==> config.mk <==
export PLATFORM = ihp-sg13g2
export DESIGN_NAME = alu_arbiter_flat
export DESIGN_NICKNAME = d
export VERILOG_FILES = /design/src/rtl/alu_arbiter_if.sv /design/src/rtl/alu_arbiter.sv /design/src/flat_wrapper.sv
export SDC_FILE = /design/constraint.sdc
export NUM_CORES = 1
export LEC_CHECK = 0
export BUFFER_PORTS_ARGS = -buffer_cell sg13g2_buf_2
export CORE_UTILIZATION = 45
export CTS_BUF_LIST = sg13g2_buf_4 sg13g2_buf_8
export CTS_CLUSTER_DIAMETER = 80
export DETAILED_ROUTE_END_ITERATION = 10
export GPL_TIMING_DRIVEN = 0
export PLACE_DENSITY = 0.79
export SKIP_LAST_GASP = 1
export SLEW_MARGIN = 15
export SYNTH_ARGS = -nofsm -noshare
export SYNTH_HDL_FRONTEND = slang
export SYNTH_SLANG_ARGS = --single-unit
==> constraint.sdc <==
create_clock -name clk -period 1.1 [get_ports clk]
set_clock_uncertainty 0.1 [all_clocks]
set_input_delay 0.22 -clock clk [delete_from_list [all_inputs] [get_ports clk]]
set_output_delay 0.22 -clock clk [all_outputs]
set_load 0.03 [all_outputs]
==> src/rtl/alu_arbiter_if.sv <==
// alu_arbiter_if: one requester's request/response channel into the shared ALU arbiter.
// master = requester side, slave = arbiter side.
interface alu_arbiter_if #(
    parameter int TAG_W = 4
);
    logic             req_valid;
    logic             req_ready;
    logic [3:0]       opcode;
    logic [15:0]      in1;
    logic [15:0]      in2;
    logic [TAG_W-1:0] tag;
    logic             rsp_valid;
    logic             rsp_ready;
    logic [15:0]      rsp_data;
    logic [TAG_W-1:0] rsp_tag;
    logic             rsp_err;

    modport master (
        output req_valid, opcode, in1, in2, tag, rsp_ready,
        input  req_ready, rsp_valid, rsp_data, rsp_tag, rsp_err
    );

    modport slave (
        input  req_valid, opcode, in1, in2, tag, rsp_ready,
        output req_ready, rsp_valid, rsp_data, rsp_tag, rsp_err
    );
endinterface

==> src/rtl/alu_arbiter.sv <==
// alu_arbiter: shares one combinational 16-bit ALU between requester r0 (execute path)
// and r1 (address/auxiliary path) with round-robin arbitration, holds operands on the
// ALU for ISSUE_CYC cycles, returns a registered result/tag to the owner and keeps the
// architectural {V,Z,C,S} flag register.
// Optional macro ALU_ARB_OPCHK_EN: opcodes 7, 13, 14, 15 are accepted but not sent to
// the ALU and come back with rsp_err=1, rsp_data=0.
module alu_arbiter #(
    parameter int TAG_W     = 4,
    parameter int ISSUE_CYC = 1
) (
    input  logic         clk,
    input  logic         rst_n,
    alu_arbiter_if.slave r0,
    alu_arbiter_if.slave r1,
    output logic [3:0]   alu_opcode,
    output logic [15:0]  alu_in1,
    output logic [15:0]  alu_in2,
    input  logic [16:0]  alu_result,
    input  logic         alu_v,
    input  logic         alu_z,
    input  logic         alu_c,
    input  logic         alu_s,
    output logic [3:0]   flags_q,
    output logic         busy
);

    typedef enum logic [1:0] {
        IDLE  = 2'd0,
        ISSUE = 2'd1,
        RESP  = 2'd2
    } state_t;

    localparam logic [3:0] CNT_INIT = 4'(ISSUE_CYC - 1);

    state_t           state;
    state_t           state_nxt;

    logic             last_grant;   // 1 = r1 was served last, so r0 wins the next tie
    logic             owner;        // requester holding the ALU
    logic [3:0]       op_q;
    logic [15:0]      in1_q;
    logic [15:0]      in2_q;
    logic [TAG_W-1:0] tag_q;
    logic [3:0]       cnt_q;
    logic [15:0]      data_q;
    logic [TAG_W-1:0] rsp_tag_q;
    logic             err_q;

    logic             in_idle;
    logic             grant0;
    logic             grant1;
    logic             accept;
    logic             capture;
    logic             rsp_done;
    logic             op_bad;
    logic             drive_alu;
    logic             unused_result_msb;

    // Only the low 16 bits of the ALU result are architectural.
    assign unused_result_msb = alu_result[16];

    // Opcodes that load the flag register at capture; mov (6), in (12) and the
    // reserved opcodes leave it alone.
    function automatic logic sets_flags(input logic [3:0] op);
        return (op <= 4'd5) || ((op >= 4'd8) && (op <= 4'd11));
    endfunction

`ifdef ALU_ARB_OPCHK_EN
    assign op_bad = (op_q == 4'd7) || (op_q >= 4'd13);
`else
    assign op_bad = 1'b0;
`endif

    // Round-robin: a lone requester is always granted; on a tie the one not served last wins.
    assign in_idle  = (state == IDLE) && rst_n;
    assign grant0   = r0.req_valid && (!r1.req_valid || last_grant);
    assign grant1   = r1.req_valid && (!r0.req_valid || !last_grant);
    assign accept   = in_idle && (grant0 || grant1);
    assign capture  = (state == ISSUE) && (cnt_q == 4'd0);
    assign rsp_done = (state == RESP) && (owner ? r1.rsp_ready : r0.rsp_ready);

    // State register.
    always_ff @(posedge clk) begin
        if (!rst_n) begin
            state <= IDLE;
        end else begin
            state <= state_nxt;
        end
    end

    // Next-state decode: IDLE -> ISSUE on accept, ISSUE -> RESP when the hold count expires,
    // RESP -> IDLE when the owner takes the response.
    always_comb begin
        // NOTE: every always_comb output gets a default first, otherwise a path that
        // does not assign it infers a latch.
        state_nxt = state;
        case (state)
            IDLE:    if (accept)   state_nxt = ISSUE;
            ISSUE:   if (capture)  state_nxt = RESP;
            RESP:    if (rsp_done) state_nxt = IDLE;
            default:               state_nxt = IDLE;
        endcase
    end

    // Transaction datapath: latch the granted request, count the ALU hold time,
    // capture result/tag/flags at the end of ISSUE.
    always_ff @(posedge clk) begin
        // NOTE: sequential state uses non-blocking assignments so every register
        // samples the pre-edge values regardless of statement order.
        if (!rst_n) begin
            last_grant <= 1'b1;
            owner      <= 1'b0;
            op_q       <= 4'd0;
            in1_q      <= 16'd0;
            in2_q      <= 16'd0;
            tag_q      <= '0;
            cnt_q      <= 4'd0;
            data_q     <= 16'd0;
            rsp_tag_q  <= '0;
            err_q      <= 1'b0;
            flags_q    <= 4'd0;
        end else begin
            if (accept) begin
                owner      <= grant1;
                last_grant <= grant1;
                op_q       <= grant1 ? r1.opcode : r0.opcode;
                in1_q      <= grant1 ? r1.in1    : r0.in1;
                in2_q      <= grant1 ? r1.in2    : r0.in2;
                tag_q      <= grant1 ? r1.tag    : r0.tag;
                cnt_q      <= CNT_INIT;
            end
            if ((state == ISSUE) && (cnt_q != 4'd0)) begin
                cnt_q <= cnt_q - 4'd1;
            end
            if (capture) begin
                data_q    <= op_bad ? 16'd0 : alu_result[15:0];
                rsp_tag_q <= tag_q;
                err_q     <= op_bad;
                // Reserved opcodes are outside the flag-setting set, so errored ops
                // never reach this load.
                if (sets_flags(op_q)) begin
                    flags_q <= {alu_v, alu_z, alu_c, alu_s};
                end
            end
        end
    end

    // Output decode: grants in IDLE, operands on the ALU while an op is in flight,
    // response presented only on the owner's port during RESP.
    always_comb begin
        busy          = (state != IDLE);
        drive_alu     = (state != IDLE) && !op_bad;
        alu_opcode    = drive_alu ? op_q  : 4'd0;
        alu_in1       = drive_alu ? in1_q : 16'd0;
        alu_in2       = drive_alu ? in2_q : 16'd0;

        r0.req_ready  = in_idle && grant0;
        r1.req_ready  = in_idle && grant1;

        r0.rsp_valid  = (state == RESP) && !owner;
        r1.rsp_valid  = (state == RESP) && owner;
        r0.rsp_data   = r0.rsp_valid ? data_q    : 16'd0;
        r1.rsp_data   = r1.rsp_valid ? data_q    : 16'd0;
        r0.rsp_tag    = r0.rsp_valid ? rsp_tag_q : '0;
        r1.rsp_tag    = r1.rsp_valid ? rsp_tag_q : '0;
        r0.rsp_err    = r0.rsp_valid && err_q;
        r1.rsp_err    = r1.rsp_valid && err_q;
    end

endmodule

==> src/flat_wrapper.sv <==
// flat-port wrapper written by rule: the top's interface ports become plain ports
module alu_arbiter_flat 
#(
    parameter int TAG_W     = 4,
    parameter int ISSUE_CYC = 1
)
  (clk, rst_n, alu_opcode, alu_in1, alu_in2, alu_result, alu_v, alu_z, alu_c, alu_s, flags_q, busy, r0_req_valid, r0_opcode, r0_in1, r0_in2, r0_tag, r0_rsp_ready, r0_req_ready, r0_rsp_valid, r0_rsp_data, r0_rsp_tag, r0_rsp_err, r1_req_valid, r1_opcode, r1_in1, r1_in2, r1_tag, r1_rsp_ready, r1_req_ready, r1_rsp_valid, r1_rsp_data, r1_rsp_tag, r1_rsp_err);
  alu_arbiter_if #(.TAG_W(TAG_W)) r0_i ();
  alu_arbiter_if #(.TAG_W(TAG_W)) r1_i ();
  input  logic clk;
  input  logic rst_n;
  output logic [3:0] alu_opcode;
  output logic [15:0] alu_in1;
  output logic [15:0] alu_in2;
  input  logic [16:0] alu_result;
  input  logic alu_v;
  input  logic alu_z;
  input  logic alu_c;
  input  logic alu_s;
  output logic [3:0] flags_q;
  output logic busy;
  input wire logic [$bits(r0_i.req_valid)-1:0] r0_req_valid;
  input wire logic [$bits(r0_i.opcode)-1:0] r0_opcode;
  input wire logic [$bits(r0_i.in1)-1:0] r0_in1;
  input wire logic [$bits(r0_i.in2)-1:0] r0_in2;
  input wire logic [$bits(r0_i.tag)-1:0] r0_tag;
  input wire logic [$bits(r0_i.rsp_ready)-1:0] r0_rsp_ready;
  output wire logic [$bits(r0_i.req_ready)-1:0] r0_req_ready;
  output wire logic [$bits(r0_i.rsp_valid)-1:0] r0_rsp_valid;
  output wire logic [$bits(r0_i.rsp_data)-1:0] r0_rsp_data;
  output wire logic [$bits(r0_i.rsp_tag)-1:0] r0_rsp_tag;
  output wire logic [$bits(r0_i.rsp_err)-1:0] r0_rsp_err;
  input wire logic [$bits(r1_i.req_valid)-1:0] r1_req_valid;
  input wire logic [$bits(r1_i.opcode)-1:0] r1_opcode;
  input wire logic [$bits(r1_i.in1)-1:0] r1_in1;
  input wire logic [$bits(r1_i.in2)-1:0] r1_in2;
  input wire logic [$bits(r1_i.tag)-1:0] r1_tag;
  input wire logic [$bits(r1_i.rsp_ready)-1:0] r1_rsp_ready;
  output wire logic [$bits(r1_i.req_ready)-1:0] r1_req_ready;
  output wire logic [$bits(r1_i.rsp_valid)-1:0] r1_rsp_valid;
  output wire logic [$bits(r1_i.rsp_data)-1:0] r1_rsp_data;
  output wire logic [$bits(r1_i.rsp_tag)-1:0] r1_rsp_tag;
  output wire logic [$bits(r1_i.rsp_err)-1:0] r1_rsp_err;
  assign r0_i.req_valid = r0_req_valid;
  assign r0_i.opcode = r0_opcode;
  assign r0_i.in1 = r0_in1;
  assign r0_i.in2 = r0_in2;
  assign r0_i.tag = r0_tag;
  assign r0_i.rsp_ready = r0_rsp_ready;
  assign r0_req_ready = r0_i.req_ready;
  assign r0_rsp_valid = r0_i.rsp_valid;
  assign r0_rsp_data = r0_i.rsp_data;
  assign r0_rsp_tag = r0_i.rsp_tag;
  assign r0_rsp_err = r0_i.rsp_err;
  assign r1_i.req_valid = r1_req_valid;
  assign r1_i.opcode = r1_opcode;
  assign r1_i.in1 = r1_in1;
  assign r1_i.in2 = r1_in2;
  assign r1_i.tag = r1_tag;
  assign r1_i.rsp_ready = r1_rsp_ready;
  assign r1_req_ready = r1_i.req_ready;
  assign r1_rsp_valid = r1_i.rsp_valid;
  assign r1_rsp_data = r1_i.rsp_data;
  assign r1_rsp_tag = r1_i.rsp_tag;
  assign r1_rsp_err = r1_i.rsp_err;
  alu_arbiter #(.TAG_W(TAG_W), .ISSUE_CYC(ISSUE_CYC)) u_core (.clk(clk), .rst_n(rst_n), .r0(r0_i), .r1(r1_i), .alu_opcode(alu_opcode), .alu_in1(alu_in1), .alu_in2(alu_in2), .alu_result(alu_result), .alu_v(alu_v), .alu_z(alu_z), .alu_c(alu_c), .alu_s(alu_s), .flags_q(flags_q), .busy(busy));
endmodule
==> metrics.cfg, run 1 <==
[critical_path]
path_common_cell = buf_16
r2r_start = u_core.state[1]
worst_path_max_delay_cell = dfrbpq_2
end_kind = output pin
crit_path_start_kind = flip-flop
reg2reg_to = u_core.in1_q[10]
cp_data_required_time_ns = 0.78
path_class = reg2out
rrSetupSlack_ns = -0.47
path_max_fanout = 8
path_buf_inv = 7
critical_path_arrival_ns = 1.32
cp_top_family = buffers and inverters
reg2reg_depth = 11
crit_chain = buf_1 > nor2_2 > inv_4 > buf_8 > buf_16 > buf_16 > buf_16 > and2_1 > buf_4
slowest_delay_ns = 0.20

[floorplan]
die_y_um = 161.0
dieArea_mm2 = 0.02592
io_pins = 194
std_cell_rows = 32
coreArea_mm2 = 0.01515
die_w_um = 161.0
start_util = 0.4714
tap_cells = 0

[cts]
clockBufferDepth = 2
path_clk_slew_ns = 0.04
htreeDepth = 4
cts_buffers = 17
cts_sinks = 72
cts_tree = built
clockRootBuffer = buf_4
clk_latency_ns = 0.34

[flow_run]
max_cap_viol_count = 0

[global_route]
grt_pass1_wl_um = 41210
grt_max_degree = 17
grt_overflow = 0
track_usage = 0.1452
grt_pass1_vias = 5228
antenna_found_initial = 0

[detailed_routing]
drt_iter0_markers = 974
num_vias = 6171
drt_wl_total_um = 37160
wire_per_inst_um = 39.70
drtAntennaViolNets = 0
dr.pass1.iters = 5
drc = 0
viasPerCell = 6.593

[finish]
fin_cells = 936
postLayoutCoreUtil = 0.9717
fill_cells = 163
nets = 1037
final_area_mm2 = 0.01473
layout-drive-gt1-share = 0.4252
diodes = 0
area_delta_synth_final_pct = 106.1

[synthesis]
synth_top_area_share = 0.4938
synth.most_common_cell = a21oi_1
netlist_top_cells_count = 105 x a21oi_1, 77 x and2_1, 72 x dfrbpq_1
yosys_most_used_dff = dfrbpq_1
yosysSeqAreaShare = 0.4938
syn_area_mm2 = 0.007143
syn_area_per_cell_um2 = 15.04
ys_types = 24
yosysTopAreaCell = dfrbpq_1
synth_area_leaders = dfrbpq_1 49%, a21oi_1 13%, and2_1 9.8%
synthCells = 475
yosysWarnings = 1
ys_ff_latch = 72

[sta]
drv_slew = 0
max_freq_mhz = 611.0
setup_viol = 153
period_share = 1.488
relSlewSlack = 0.8846
fin_tns_setup_ns = -55.77
fin_crit_ns = 1.637
tightestPinTransition_ns = 0.2894
finalHoldViolations = 0
whs_ns = 0.02922
setup_ws_ns = -0.5367
rsz0062_at_grt = yes
drv_fanout = 1

[placement]
io_buffers = 190
place.gp.congestion = 0.5903
placedCellCount = 775
place_hpwl_um = 16700
placed_cell_area_mm2 = 0.009707

[pwr]
peakVddDrop_uv = 13180
switching_share = 0.2328
p_clk_frac = 0.258
power_density_mw_per_mm2 = 520.4
p_int_mw = 5.879
p_comb_frac = 0.236
p_seq_frac = 0.506
p_sw_mw = 1.784
leakage_nw = 279.5

[outcome]
outcome = finished, violations left
violations = max-fanout violations, negative setup slack

[hold_path]
hp-class = in2reg
hold_end = u_core.in1_q[6]
hold_depth = 3
min_from = r0_in1[6]

per-layer routing:
layer | GRT usage | up-vias | wire, µm
Metal5 | 0 | - | 74
Metal4 | 0.02603 | 12 | 7326
Metal2 | 0.4024 | 2882 | 17390
Metal1 | - | 2513 | -
Metal3 | 0.1823 | 764 | 12360
tightest hold or removal path, cell delays in order:
cell and delay [ns]:
buf_2 0.07, a21oi_2 0.07, a21oi_2 0.07
per-stage QoR:
step	power (mW)	setup slack, ns
6_report	7.663	-0.5367
3_5_place_dp	4.702	-0.4630
2_1_floorplan	4.333	-0.01872
5_1_grt	7.845	-0.5906
4_1_cts	7.015	-0.4394
3_3_place_gp	4.623	-0.2244
cell type report:
class                   instances  area [µm²]  share of cell area
tie cells                      74       537.1             0.03647
plain buffers                  41       740.3             0.05027
clock inverters                 8       43.55            0.002957
flip-flops and latches         72        3534              0.2400
clock buffers                  17       391.9             0.02661
inverters                       4       29.03            0.001971
repair buffers                367        5915              0.4017
multi-input cells             353        3534              0.2400
repair_timing:
item | CTS | global route
gates resized for setup | 211 | 180
endpoints found under the setup margin | 148 | 151
hold buffers | 88 | 8
hold endpoints to repair | 59 | 8
setup buffers | 20 | 25
pin swaps | 9 | 42
registers in the layout, indices dropped and copies added, names as in the netlist:
signal             cells
u_core.in2_q          16
u_core.op_q            4
u_core.owner           1
u_core.data_q         16
u_core.flags_q         4
u_core.in1_q          16
u_core.cnt_q           4
u_core.state           2
u_core.rsp_tag_q       4
u_core.last_grant      1
u_core.tag_q           4
worst max-delay path by stage:
stage | from | endpoint | slack, ns | cells after the start
final | u_core.state[1] | alu_in1[9] | -0.54 | 9
after global routing | u_core.state[1] | alu_in1[9] | -0.59 | 9
after CTS | u_core.state[1] | r0_rsp_data[5] | -0.44 | 6
after detailed placement | u_core.state[0] | alu_in1[7] | -0.46 | 8
after global placement | u_core.state[0] | alu_in1[2] | -0.22 | 6
after floorplan | u_core.state[1] | r0_rsp_data[0] | -0.02 | 4
power groups by stage:
stage	combinational [mW]	clock, mW	sequential, mW
after CTS	1.28	1.88	3.85
after global placement	0.751	0	3.87
after floorplan	0.468	0	3.86
after global routing	1.88	2.08	3.89
final	1.81	1.97	3.88
after detailed placement	0.821	0	3.88
kinds of logic (layout without fill, tap and decap cells):
group / count (synthesis) / count (layout) / share of synthesized area
AO/OA/AOI/OAI: 156 / 156 / 0.1986
buffers and inverters: 48 / 437 / 0.07036
AND/OR/NAND/NOR: 197 / 197 / 0.2352
flip-flops: 72 / 72 / 0.4938
other: 2 / 74 / 0.002032
cells in the final DEF (no fill, tap or decap):
cell / instances
nand2_1: 67
tielo: 2
a21oi_1: 45
tiehi: 72
nand2b_1: 4
nor3_2: 2
nand4_1: 2
and2_2: 36
or2_1: 1
nor2_1: 2
buf_16: 26
buf_2: 123
inv_1: 10
nor2b_1: 1
inv_4: 1
nand3_1: 28
nor2b_2: 2
and2_1: 41
inv_2: 1
dfrbpq_2: 4
o21ai_1: 49
nand3b_1: 1
nor4_2: 1
nand2_2: 5
buf_4: 36
nor2_2: 2
buf_8: 99
a21oi_2: 60
and3_1: 2
dfrbpq_1: 68
a22oi_1: 2
dlygate4sd3_1: 96
buf_1: 45
No activity file was read; power rests on OpenSTA's default activity.
==> inputs of run 2 (changes only) <==
--- a/config.mk
+++ b/config.mk
@@ -6,6 +6,7 @@
 export NUM_CORES = 1
 export LEC_CHECK = 0
 export BUFFER_PORTS_ARGS = -buffer_cell sg13g2_buf_2
+export CORE_MARGIN = 25
 export CORE_UTILIZATION = 45
 export CTS_BUF_LIST = sg13g2_buf_4 sg13g2_buf_8
 export CTS_CLUSTER_DIAMETER = 80
==> run 2 against run 1 <==
Effect of this change:
- the flow now stops in 5_1_grt
- area after synthesis did not move
- synthesized cell count did not move
==> metrics.cfg, run 2 <==
[synthesis]
synth_area_leaders = dfrbpq_1 49%, a21oi_1 13%, and2_1 9.8%
synthMuxAreaShare = 0  ; unchanged
yosysSeqAreaShare = 0.4938  ; unchanged
netlist_top_cells_count = 105 x a21oi_1, 77 x and2_1, 72 x dfrbpq_1
synth.most_common_cell = a21oi_1
synth_top_area_share = 0.4938  ; unchanged
synth_simple_gate_area_frac = 0.2352  ; unchanged
synth-compound-area-share = 0.1986  ; unchanged
syn_area_mm2 = 0.007143  ; unchanged
synth_comb_area_leader = simple AND/OR/NAND/NOR gates
syn_area_per_cell_um2 = 15.04  ; unchanged
synth_xor_area_frac = 0  ; unchanged
ys_types = 24  ; unchanged
yosysWarnings = 1  ; unchanged
synthCells = 475  ; unchanged
yosys_most_used_dff = dfrbpq_1
ys_ff_latch = 72  ; unchanged
yosysTopAreaCell = dfrbpq_1

[outcome]
stop_error = [ERROR DPL-0033] detailed placement checks failed during check placement.
stop_stage = 5_1_grt
outcome = stopped before the end

[placement]
place.gp.congestion = 0.6042  ; +2.4%
placed_cell_area_mm2 = 0.009707  ; unchanged
io_buffers = 190  ; unchanged
place_hpwl_um = 18000  ; +7.8%

[global_route]
grt_max_degree = 17
antenna_found_initial = 0

[floorplan]
die_y_um = 176.0  ; +9.3%
start_util = 0.4714  ; unchanged
io_pins = 194  ; unchanged
std_cell_rows = 32  ; unchanged
die_w_um = 176.0  ; +9.3%

[cts]
clockBufferDepth = 2  ; unchanged
cts_sinks = 72  ; unchanged
htreeDepth = 4  ; unchanged
clockRootBuffer = buf_4
cts_buffers = 17  ; unchanged

[sta]
crit_endpoint = r0_rsp_data[7]
worst-ep-kind = output port

-- run 2: cell counts after synthesis --
No cell type changed its count.
-- run 2: cell families after synthesis --
kind of cell / count (synthesis)
compound gates: 156
buf+inv: 48
other cells: 2
simple gates: 197
flops: 72
-- run 2: metrics by stage --
stage / worst slack (ns) / util / hold slack (ns) / setup TNS (ns) / std cells
CTS: -0.4312 / 0.9330 / 0.009624 / -30.15 / 926
detailed placement: -0.4691 / 0.6406 / 0.1806 / -39.53 / 775
global placement: -0.2394 / 0.6224 / 0.1750 / -14.55 / 737
floorplan: -0.01872 / - / 0.1757 / -0.3469 / 547
-- run 2: repair_timing --
action,in CTS
pin swaps,34
cloned,0
gates resized for setup,307
endpoints found under the hold margin,59
setup endpoints to repair,148
hold buffers,97
setup buffers,32
==> inputs of run 3 (changes only) <==
--- a/config.mk
+++ b/config.mk
@@ -7,12 +7,10 @@
 export LEC_CHECK = 0
 export BUFFER_PORTS_ARGS = -buffer_cell sg13g2_buf_2
 export CORE_MARGIN = 25
-export CORE_UTILIZATION = 45
-export CTS_BUF_LIST = sg13g2_buf_4 sg13g2_buf_8
-export CTS_CLUSTER_DIAMETER = 80
+export CORE_UTILIZATION = 31
 export DETAILED_ROUTE_END_ITERATION = 10
 export GPL_TIMING_DRIVEN = 0
-export PLACE_DENSITY = 0.79
+export PLACE_DENSITY_LB_ADDON = 0.15
 export SKIP_LAST_GASP = 1
 export SLEW_MARGIN = 15
 export SYNTH_ARGS = -nofsm -noshare
==> constraint.sdc (replaced) <==
create_clock -name clk -period 1.4 [get_ports clk]
set_clock_uncertainty 0.1 [all_clocks]
set_input_delay 0.28 -clock clk [delete_from_list [all_inputs] [get_ports clk]]
set_output_delay 0.28 -clock clk [all_outputs]
set_load 0.03 [all_outputs]
==> run 3 against run 2 <==
Effect of this change:
- the flow now finishes, with violations (max-fanout violations, negative setup slack)
==> metrics.cfg, run 3 (synthesis results as in run 1) <==
[floorplan]
coreArea_mm2 = 0.02229
tap_cells = 0
std_cell_rows = 39  ; +22%
start_util = 0.3205  ; -0.1509
dieArea_mm2 = 0.04072
io_pins = 194  ; unchanged
die_w_um = 201.8  ; +15%
die_y_um = 201.8  ; +15%

[critical_path]
critical_path_arrival_ns = 1.17
path_class = reg2out
crit_path_start_kind = flip-flop
cp_data_required_time_ns = 1.02
path_max_fanout = 3
end_kind = output pin

[pwr]
switching_share = 0.1917
p_int_mw = 5.127
leakage_nw = 749.0
peakVddDrop_uv = 16910
p_comb_frac = 0.135
p_clk_frac = 0.388
p_sw_mw = 1.216
p_seq_frac = 0.477
power_density_mw_per_mm2 = 521.2

[cts]
cts_buffers = 17  ; unchanged
cts_tree = built
cts_sinks = 72  ; unchanged
path_clk_slew_ns = 0.03
clockBufferDepth = 2  ; unchanged
htreeDepth = 4  ; unchanged
cts_hold_buf = 0  ; -100%
clk_latency_ns = 0.29
clockRootBuffer = buf_8

[placement]
place_hpwl_um = 18620  ; +3.4%
placedCellCount = 775  ; unchanged
io_buffers = 190  ; unchanged
place.gp.congestion = 0.5810  ; -3.8%

[detailed_routing]
drtAntennaViolNets = 0
drt_iter0_markers = 139
dr.pass1.iters = 5
num_vias = 4274
wire_per_inst_um = 28.92
drt_wl_total_um = 23570
drc = 0
viasPerCell = 5.244

[sta]
drv_slew = 0
period_share = 1.108
tightestPinTransition_ns = 0.2592
setup_viol = 65
fin_crit_ns = 1.552
relSlewSlack = 0.8966
setup_ws_ns = -0.1518
drv_fanout = 1
rsz0062_at_grt = yes
fin_tns_setup_ns = -5.082
max_freq_mhz = 644.4
finalHoldViolations = 0

[finish]
layout-drive-gt1-share = 0.3460
fill_cells = 1271
area_delta_synth_final_pct = 70.38
fin_cells = 815
layout_top_registers = u_core.data_q (16), u_core.in1_q (16), u_core.in2_q (16)
mostFrequentLayoutCells = 128 x buf_2, 105 x a21oi_1, 72 x tiehi
final_common_cell = buf_2
diodes = 0
nets = 916

[global_route]
grt_overflow = 0
grt_use_metal2 = 0.1821
antenna_found_initial = 0
track_usage = 0.07541
grt_pass1_wl_um = 34230
grt_pass1_vias = 4628
grt_busiest_layer = Metal2
grt_max_degree = 17
grt_use_metal4 = 0.0007412
grt_use_metal3 = 0.1247

[hold_path]
hp-class = in2reg

[outcome]
violations = max-fanout violations, negative setup slack
outcome = finished, violations left

[flow_run]
max_cap_viol_count = 0

-- run 3: path summary, 6_finish.rpt --
| check | from | end | cells past startpoint | slack [ns] |
|---|---|---|---|---|
| worst max-delay path | u_core.state[1] | r0_rsp_data[0] | 6 | -0.15 |
| worst min register to register | u_core.flags_q[2] | u_core.flags_q[2] | 2 | 0.19 |
| worst max register to register | u_core.state[0] | u_core.in2_q[4] | 9 | 0.09 |
| worst min-delay path | r1_in2[0] | u_core.in2_q[0] | 3 | 0.05 |
-- run 3: worst max-delay path, stage by stage (launching register included) --
cell      delay (ns)
dfrbpq_2        0.19
nor2b_2         0.12
nor2b_2         0.18
buf_8           0.12
buf_8           0.07
and2_1          0.11
buf_8           0.09
-- run 3: power by group through the flow --
stage                     logic (mW)  clock network [mW]  registers (mW)
after global routing           0.931                2.59            3.04
after floorplan                0.364                   0            3.04
final                          0.857                2.46            3.03
after CTS                      0.796                2.50            3.03
after detailed placement       0.654                   0            3.05
after global placement         0.608                   0            3.05
-- run 3: layer usage --
metal,up-vias,routed length (µm)
Metal1,2267,-
Metal2,1949,12500
Metal3,58,10720
Metal4,0,343
Metal5,-,0
-- run 3: area by class of cell --
| class | count | area (µm²) | share of cell area |
|---|---|---|---|
| repair buffers | 246 | 3565 | 0.2929 |
| flip-flops and latches | 72 | 3531 | 0.2901 |
| multi-input cells | 353 | 3143 | 0.2582 |
| clock buffers | 17 | 749.3 | 0.06157 |
| plain buffers | 41 | 577.0 | 0.04741 |
| tie cells | 74 | 537.1 | 0.04413 |
| clock inverters | 8 | 43.55 | 0.003578 |
| inverters | 4 | 25.40 | 0.002087 |
-- run 3: stage by stage --
stage,utilization,setup slack [ns],total power [mW],hold WS (ns),cell area (µm²)
after floorplan,-,0.05248,3.400,0.1757,7666
after global placement,0.4212,-0.09730,3.653,0.1752,9390
after detailed placement,0.4336,-0.2826,3.702,0.1801,9665
after CTS,0.5316,-0.1517,6.323,0.03113,11850
after global routing,0.5460,-0.2165,6.555,0.02864,12170
final,0.5460,-0.1518,6.343,0.05378,12170
-- run 3: repair_timing --
item	4_1_cts	5_1_grt
gates resized for setup	189	44
gates cloned	0	0
setup buffers	13	6
endpoints found under the setup margin	82	136
pin swaps	6	2
==> inputs of run 4 (changes only) <==
--- a/config.mk
+++ b/config.mk
@@ -11,6 +11,7 @@
 export DETAILED_ROUTE_END_ITERATION = 10
 export GPL_TIMING_DRIVEN = 0
 export PLACE_DENSITY_LB_ADDON = 0.15
+export SETUP_SLACK_MARGIN = 0.4
 export SKIP_LAST_GASP = 1
 export SLEW_MARGIN = 15
 export SYNTH_ARGS = -nofsm -noshare
==> run 4 against run 3 <==
Effect of this change:
- the run still ends with max-fanout violations, negative setup slack unresolved
- highest routed layer is now Metal5
- maximum frequency down 1.0%
- sequential share of layout area down 4.3 points
- core utilization up 9.7 points
- critical path depth unchanged
- critical endpoint unchanged
- final cell count up 6.4%
- clock power up 3%
- register-to-register slack worse by 0.18 ns
==> metrics.cfg, run 4 (synthesis results as in run 1) <==
[floorplan]
tap_cells = 0  ; unchanged
coreArea_mm2 = 0.02229  ; unchanged
dieArea_mm2 = 0.04072  ; unchanged
die_y_um = 201.8  ; unchanged
start_util = 0.3205  ; unchanged
io_pins = 194  ; unchanged
std_cell_rows = 39  ; unchanged
die_w_um = 201.8  ; unchanged

[placement]
io_buffers = 190  ; unchanged
place_hpwl_um = 19340  ; +3.9%
place.gp.congestion = 0.5850  ; +0.69%

[cts]
htreeDepth = 4  ; unchanged
path_clk_slew_ns = 0.03  ; about the same
cts_sinks = 72  ; unchanged
clockBufferDepth = 2  ; unchanged
clk_latency_ns = 0.30  ; about the same
clockRootBuffer = buf_8
cts_tree = built
cts_buffers = 17  ; unchanged
cts_hold_buf = 0  ; unchanged

[detailed_routing]
wl_metal3_um = 11460  ; +6.9%
num_vias = 4583  ; +7.2%
dr.pass1.iters = 4  ; -1
wire_per_inst_um = 29.65  ; +2.6%
dr_wl_metal4_um = 373  ; +8.7%
drtAntennaViolNets = 0  ; unchanged
drt_iter0_markers = 195  ; +40%
drc = 0  ; unchanged
drt_wl_total_um = 25710  ; +9.1%
viasPerCell = 5.286  ; +0.80%
wl_metal2_um = 13860  ; +11%

[critical_path]
path_class = reg2out
critical_path_arrival_ns = 1.19  ; +0.02 ns
slowest_delay_ns = 0.19  ; about the same
crit_path_start_kind = flip-flop
path_buf_inv = 3  ; unchanged
cp_top_family = simple AND/OR/NAND/NOR gates
path_max_fanout = 8  ; +5
worst_path_max_delay_cell = dfrbpq_2
crit_chain = nor2b_2 > nor2b_2 > buf_8 > buf_16 > and2_2 > buf_8
end_kind = output pin
cp_data_required_time_ns = 1.02  ; about the same

[pwr]
p_comb_frac = 0.184  ; +0.049
p_total_mw = 6.834  ; +7.7%
peakVddDrop_uv = 7034  ; -58%
p_sw_mw = 1.351  ; +11%
p_clk_frac = 0.371  ; -0.017
leakage_nw = 676.4  ; -9.7%
p_int_mw = 5.482  ; +6.9%
p_seq_frac = 0.444  ; -0.033
switching_share = 0.1977  ; +0.006048
power_density_mw_per_mm2 = 476.8  ; -8.5%

[sta]
fin_crit_ns = 1.568  ; +0.01609 ns
tightestPinTransition_ns = 0.2853  ; +0.02612 ns
period_share = 1.120  ; +0.01149
relSlewSlack = 0.8862  ; -0.01042
drv_fanout = 1  ; unchanged
finalHoldViolations = 0  ; unchanged
rsz0062_at_grt = yes
setup_viol = 118  ; +82%
setup_ws_ns = -0.1679  ; -0.01609 ns
max_freq_mhz = 637.8  ; -1.0%
drv_slew = 0  ; unchanged

[finish]
nets = 961  ; +4.9%
layout_top_registers = u_core.data_q (16), u_core.in1_q (16), u_core.in2_q (16)
postLayoutCoreUtil = 0.6431  ; +0.09703
multi_input_area_mm2 = 0.003640  ; +16%
mostFrequentLayoutCells = 112 x buf_2, 101 x buf_8, 72 x tiehi
layout-drive-gt1-share = 0.5144  ; +0.1684
diodes = 0  ; unchanged
area_delta_synth_final_pct = 100.7
final_common_cell = buf_2
ff_latch_area_mm2 = 0.003545  ; +0.41%
fill_cells = 1114  ; -12%

[global_route]
grt_pass1_wl_um = 36370  ; +6.2%
antenna_found_initial = 0  ; unchanged
grt_overflow = 0  ; unchanged
grt_max_degree = 17  ; unchanged
grt_pass1_vias = 4736  ; +2.3%
track_usage = 0.08041  ; +0.004999

[outcome]
outcome = finished, violations left
violations = max-fanout violations, negative setup slack

[flow_run]
max_cap_viol_count = 0  ; unchanged

[hold_path]
hp-class = in2reg

[run 4: cell count changes in the layout (fill, tap and decap cells not counted), moves of 8 or more]
cell | before | now
a21oi_1 | 105 | 43
a21oi_2 | 0 | 62
and2_1 | 69 | 17
and2_2 | 8 | 60
buf_8 | 68 | 101
buf_1 | 42 | 70
buf_16 | 28 | 51
nand2_1 | 70 | 53
nand2_2 | 2 | 19
buf_2 | 128 | 112
buf_4 | 38 | 22
dfrbpq_1 | 70 | 62
dfrbpq_2 | 2 | 10
[run 4: final timing paths]
| kind | start | to | slack (ns) | cells after the start |
|---|---|---|---|---|
| setup reg to reg | u_core.state[1] | u_core.state[1] | -0.09 | 14 |
| hold reg to reg | u_core.data_q[12] | u_core.data_q[12] | 0.21 | 2 |
| setup / recovery | u_core.state[1] | r0_rsp_data[0] | -0.17 | 6 |
| hold / removal | r1_opcode[3] | u_core.op_q[3] | 0.05 | 3 |
[run 4: cell type report]
| type | count | share of cell area |
|---|---|---|
| inverters | 4 | 0.002025 |
| repair buffers | 288 | 0.3359 |
| multi-input cells | 353 | 0.2539 |
| plain buffers | 44 | 0.06443 |
| flip-flops and latches | 72 | 0.2473 |
| clock buffers | 24 | 0.05582 |
| clock inverters | 8 | 0.003038 |
| tie cells | 74 | 0.03747 |
[run 4: timing repair]
action / 4_1_cts / 5_1_grt
gates resized for setup: 273 / 119
pin swaps: 40 / 41
setup buffers: 18 / 42
endpoints found under the setup margin: 155 / 153
hold endpoints to repair: 0 / 0
[run 4: worst min-delay path: cells and delay by family]
family / cells / cell delay (ns)
compound gates: 1 / 0.05
buf+inv: 1 / 0.06
simple gates: 1 / 0.03
[run 4: stage by stage]
| step | area, µm² | instances | hold WS [ns] | setup TNS (ns) | setup WS, ns |
|---|---|---|---|---|---|
| after CTS | 12840 | 825 | 0.02946 | -7.547 | -0.1551 |
| after global routing | 14330 | 867 | 0.03224 | -18.60 | -0.2387 |
| after global placement | 9712 | 737 | 0.1759 | 0 | 0.1310 |
| after detailed placement | 9988 | 775 | 0.1811 | -7.400 | -0.2109 |
| final | 14330 | 867 | 0.05317 | -9.247 | -0.1679 |
| after floorplan | 7989 | 547 | 0.1730 | 0 | 0.3176 |
[run 4: power groups by stage]
stage                     sequential (mW)  clock, mW  combinational [mW]
final                                3.04       2.54                1.26
after global routing                 3.05       2.68                1.34
after CTS                            3.04       2.58               0.946
after detailed placement             3.05          0               0.709
after global placement               3.05          0               0.659
after floorplan                      3.04          0               0.413
[run 4: per-layer routing]
metal / part of all wire / global-route usage / up-vias
Metal4: 0.015 / 0.001059 / 2
Metal3: 0.45 / 0.1311 / 71
Metal1: - / - / 2364
Metal5: 0.00027 / 0 / -
Metal2: 0.54 / 0.1962 / 2146
